===== config.mk =====
export PLATFORM = asap7
export DESIGN_NAME = regfile
export DESIGN_NICKNAME = d
export VERILOG_FILES = /design/src/rtl/regfile.sv
export SDC_FILE = /design/constraint.sdc
export NUM_CORES = 2
export LEC_CHECK = 0
export ABC_CLOCK_PERIOD_IN_PS = 1120
export BUFFER_PORTS_ARGS = -buffer_cell BUFx4_ASAP7_75t_R
export CAP_MARGIN = 15
export CORE_MARGIN = 1
export CORE_UTILIZATION = 35
export CORNER = WC
export CTS_BUF_LIST = BUFx16f_ASAP7_75t_R
export DETAILED_ROUTE_END_ITERATION = 6
export PLACE_DENSITY = 0.59
export REMOVE_ABC_BUFFERS = 1
export SLEW_MARGIN = 30
export SYNTH_ARGS = -nofsm -noshare
export SYNTH_HDL_FRONTEND = slang
export SYNTH_SLANG_ARGS = --single-unit

===== constraint.sdc =====
# times in ps, capacitances in fF
create_clock -name clk -period 1120 [get_ports clk]
set_input_delay 224 -clock clk [delete_from_list [all_inputs] [get_ports clk]]
set_output_delay 224 -clock clk [all_outputs]
set_load 5 [all_outputs]

===== src/rtl/regfile.sv =====
`default_nettype none
// ============================================================================
//  Module      : regfile
//  Description : 2^AW x WIDTH register file, two combinational read ports,
//                one clocked write port, r[0] hardwired to zero.
//  Revision    : 1.0 - initial release
// ============================================================================
module regfile #(
   parameter int WIDTH  = 32,
   parameter int AW     = 5,
   parameter int BYPASS = 1
) (
   input  logic             clk,
   input  logic             rst,
   input  logic             wen,
   input  logic [AW-1:0]    waddr,
   input  logic [WIDTH-1:0] wdata,
   input  logic [AW-1:0]    raddr1,
   output logic [WIDTH-1:0] rdata1,
   input  logic [AW-1:0]    raddr2,
   output logic [WIDTH-1:0] rdata2
);

   localparam int NREG = 1 << AW;

   logic [NREG-1:0]       w_wsel;
   logic [NREG*WIDTH-1:0] w_flat;
   logic [WIDTH-1:0]      w_stored1;
   logic [WIDTH-1:0]      w_stored2;
   logic                  w_hit1;
   logic                  w_hit2;

   // One-hot write decode; slot 0 never gets an enable.
   always_comb begin
      w_wsel        = '0;
      w_wsel[waddr] = wen;
      w_wsel[0]     = 1'b0;
   end

   genvar gi;
   generate
      for (gi = 0; gi < NREG; gi++) begin : g_reg
         if (gi == 0) begin : g_zero
            assign w_flat[gi*WIDTH +: WIDTH] = '0;
         end else begin : g_word
            logic [WIDTH-1:0] word_q;
            logic [WIDTH-1:0] word_d;

            always_comb begin
               word_d = word_q;
               if (w_wsel[gi]) begin
                  word_d = wdata;
               end
            end

            always_ff @(posedge clk) begin
               if (rst) begin
                  word_q <= '0;
               end else begin
                  word_q <= word_d;
               end
            end

            assign w_flat[gi*WIDTH +: WIDTH] = word_q;
         end
      end
   endgenerate

   assign w_stored1 = w_flat[raddr1*WIDTH +: WIDTH];
   assign w_stored2 = w_flat[raddr2*WIDTH +: WIDTH];

   // Forwarding is suppressed under reset so reads show the stored contents.
   generate
      if (BYPASS != 0) begin : g_bypass
         assign w_hit1 = wen && !rst && (waddr == raddr1) && (waddr != '0);
         assign w_hit2 = wen && !rst && (waddr == raddr2) && (waddr != '0);
      end else begin : g_nobypass
         assign w_hit1 = 1'b0;
         assign w_hit2 = 1'b0;
      end
   endgenerate

   always_comb begin
      rdata1 = w_stored1;
      if (raddr1 == '0) begin
         rdata1 = '0;
      end else if (w_hit1) begin
         rdata1 = wdata;
      end
   end

   always_comb begin
      rdata2 = w_stored2;
      if (raddr2 == '0) begin
         rdata2 = '0;
      end else if (w_hit2) begin
         rdata2 = wdata;
      end
   end

endmodule
`default_nettype wire


==> flow_metrics.tcl <==
set metrics [dict create \
    cts-buffers-inserted 56 \
    dp_hpwl_um 17900 \
    syn_area_um2 946 \
    maxSlewHeadroom_pct 15.1 \
    wl_per_cell_um 4.04 \
    dieArea_um2 2910 \
    drt-initial-drc-count 2463 \
    first_pass_iters 6 \
    clock_skew_ps 0 \
    postCtsSetupBuffers 0 \
    gr-usage-all-layers_pct 11.6 \
    ant_nets 0 \
    worst_pin_slew_ps 272 \
    critPathSlowestCell "OA211x2" \
    postCtsResizedCells 0 \
    worst_slack_ps 44.8 \
    io_pins 114 \
    netlist.area_leader.share_pct 30.6 \
    fmax_ghz 0.930 \
    synth_ff_type "DFFHQNx1" \
    yosys_warnings 1 \
    drive_gt1_share_pct 39.9 \
    startpoint_type "input port" \
    cts_tree "built" \
    cts_sinks 992 \
    final-seq-area_um2 289 \
    multi_input_area_um2 487 \
    critPathRequiredTime_ps 896 \
    grt_pass1_wl_um 40700 \
    pre_cts_slack_ps 101 \
    outcome "complete, no violations" \
    cts_max_path_buffers 3 \
    cp_slowest_stage_delay_ps 106 \
    yosys.area.top_type "DFFHQNx1" \
    areaGrowthSynthToFinish_pct -5.76 \
    grt_overflow 0 \
    hold_class "flop to flop" \
    route.detailed.drc 0 \
    htree_num_levels 2 \
    ys_ff_latch 992 \
    seq_area_frac_synth_pct 30.6 \
    timing.final.crit_share_pct 96.0 \
    route.m4.wl_um 4740 \
    die_x_um 54.0 \
    rsz0062_at_grt "false" \
    leakagePower_nw 11900 \
    ir_worst_vdd_v 0.00185 \
    start_util_pct 35.1 \
    nets 6795 \
    hold_buffers 0 \
    wl_m2_um 10800 \
    diodes 0 \
    rrSetupSlack_ps 923 \
    dp.cells 7214 \
    timing.final.crit_period_ps 1075 \
    synth_most_common_cell "BUFx2" \
    clock_latency_ps 123 \
    synthCells 8172 \
    power_density_nw_per_um2 2040 \
    viasPerCell 9.93 \
    gp_congestion 0.595 \
    top_register "g.g_word.word_q" \
    cts-root-buf "BUFx16f" \
    routed-wl-m3_um 13500 \
    timing_hold_violations_final 0 \
    slew_viol_final 0 \
    grt_pass1_vias 59500 \
    port_buffers 113 \
    cp-end-kind "output pin" \
    cp_max_fo 64 \
    final_cells 7366 \
    avgSynthCellArea_um2 0.116 \
    largest_register_ffs 992 \
    arrival_ps 851 \
    ys_types 29 \
    grt_max_degree 104 \
    drt_wl_total_um 29800 \
    core_area_um2 2690 \
    ys_async_sr_fraction_pct 0 \
    synth_area_leaders "DFFHQNx1 31%, OA211x2 21%, BUFx2 13%" \
    setup_violations 0 \
    die_h_um 54.0 \
    vias 73100 \
    critPathKind "input port to output pin" \
    crit_chain "BUFx12 > INVx6 > BUFx6f > OA211x2 > OR3x1 > AO33x2 > AND2x2 > AO32x1 > BUFx4" \
    synth_common_cells "1743 x BUFx2, 1716 x OA211x2, 1402 x NAND2x1" \
    drv_cap 0 \
    reg_top3 "g.g_word.word_q: 992 flops" \
    cts.clk_slew.worst_paths_ps 25 \
    rows 192 \
    nFillCells 12000 \
]
-- critical path, delay by kind of cell --
family	cells	cell delay [ps]
AND/OR/NAND/NOR	2	81
buffers and inverters	4	219
AO/OA/AOI/OAI	3	246
-- metrics by stage --
stage	utilization [%]	TNS [ps]	instance area, um^2	hold WS [ps]	power, mW
after floorplan	-	-2152220	799	122	1.08
after detailed placement	31.9	0	858	124	1.21
final	33.1	0	892	124	1.81
after global placement	31.6	0	850	124	1.20
after CTS	32.7	0	881	125	1.80
after global routing	33.1	0	892	126	1.85
-- power breakdown --
group | total, mW | switching (mW) | internal, mW | leakage [nW]
Combinational | 0.338 | 0.188 | 0.141 | 8890
Clock | 0.621 | 0.311 | 0.310 | 477
Sequential | 0.855 | 0.00918 | 0.843 | 2510
Total | 1.81 | 0.509 | 1.29 | 11900
-- layer usage --
layer / vias to the layer above / share of wire [%] / track usage (%)
M1: 24700 / - / -
M2: 40900 / 36 / 28.4
M3: 6975 / 45 / 22.3
M4: 557 / 16 / 4.27
M5: 21 / 2.3 / 1.67
M6: 6 / 0.13 / 0.0843
M7: - / 0.050 / 0.0491
-- cells by family after synthesis --
group	share of synthesized area (%)
AOI/OAI and AO/OA	32.1
xor gates and xnor gates	0.170
buffers and inverters	17.9
DFF	30.6
and+or+nand+nor	19.2
-- path summary, 6_finish.rpt --
| kind | from | endpoint | depth (start not counted) |
|---|---|---|---|
| min | g_reg[18].g_word.word_q[24] | g_reg[18].g_word.word_q[24] | 2 |
| max | raddr2[0] | rdata2[26] | 9 |
| max reg2reg | g_reg[12].g_word.word_q[20] | g_reg[12].g_word.word_q[20] | 3 |
| min reg2reg | g_reg[18].g_word.word_q[24] | g_reg[18].g_word.word_q[24] | 2 |
-- cell type report --
class                      count  area share [%]
clock buffer                  63            2.27
clock inverter                38           0.291
inverter                     519            2.59
multi-input combinational   4750            54.6
sequential                   992            32.4
tap                          578            1.89
timing repair buffer         426            5.88
-- layout by cell type, fill, tap and decap left out, types with 64 or more instances in the layout --
cell,n
OA211x2,1716
NAND2x1,1402
DFFHQNx1,992
AO21x1,590
INVx1,516
AND2x2,242
OR3x1,134
OR4x1,131
BUFx4,109
OA21x2,84
BUFx2,83
BUFx16f,81
BUFx6f,76
NOR2x1,66
AO221x1,64
AOI22x1,64
AO33x2,64
AO32x1,64
(Power assumes the default switching activity.)
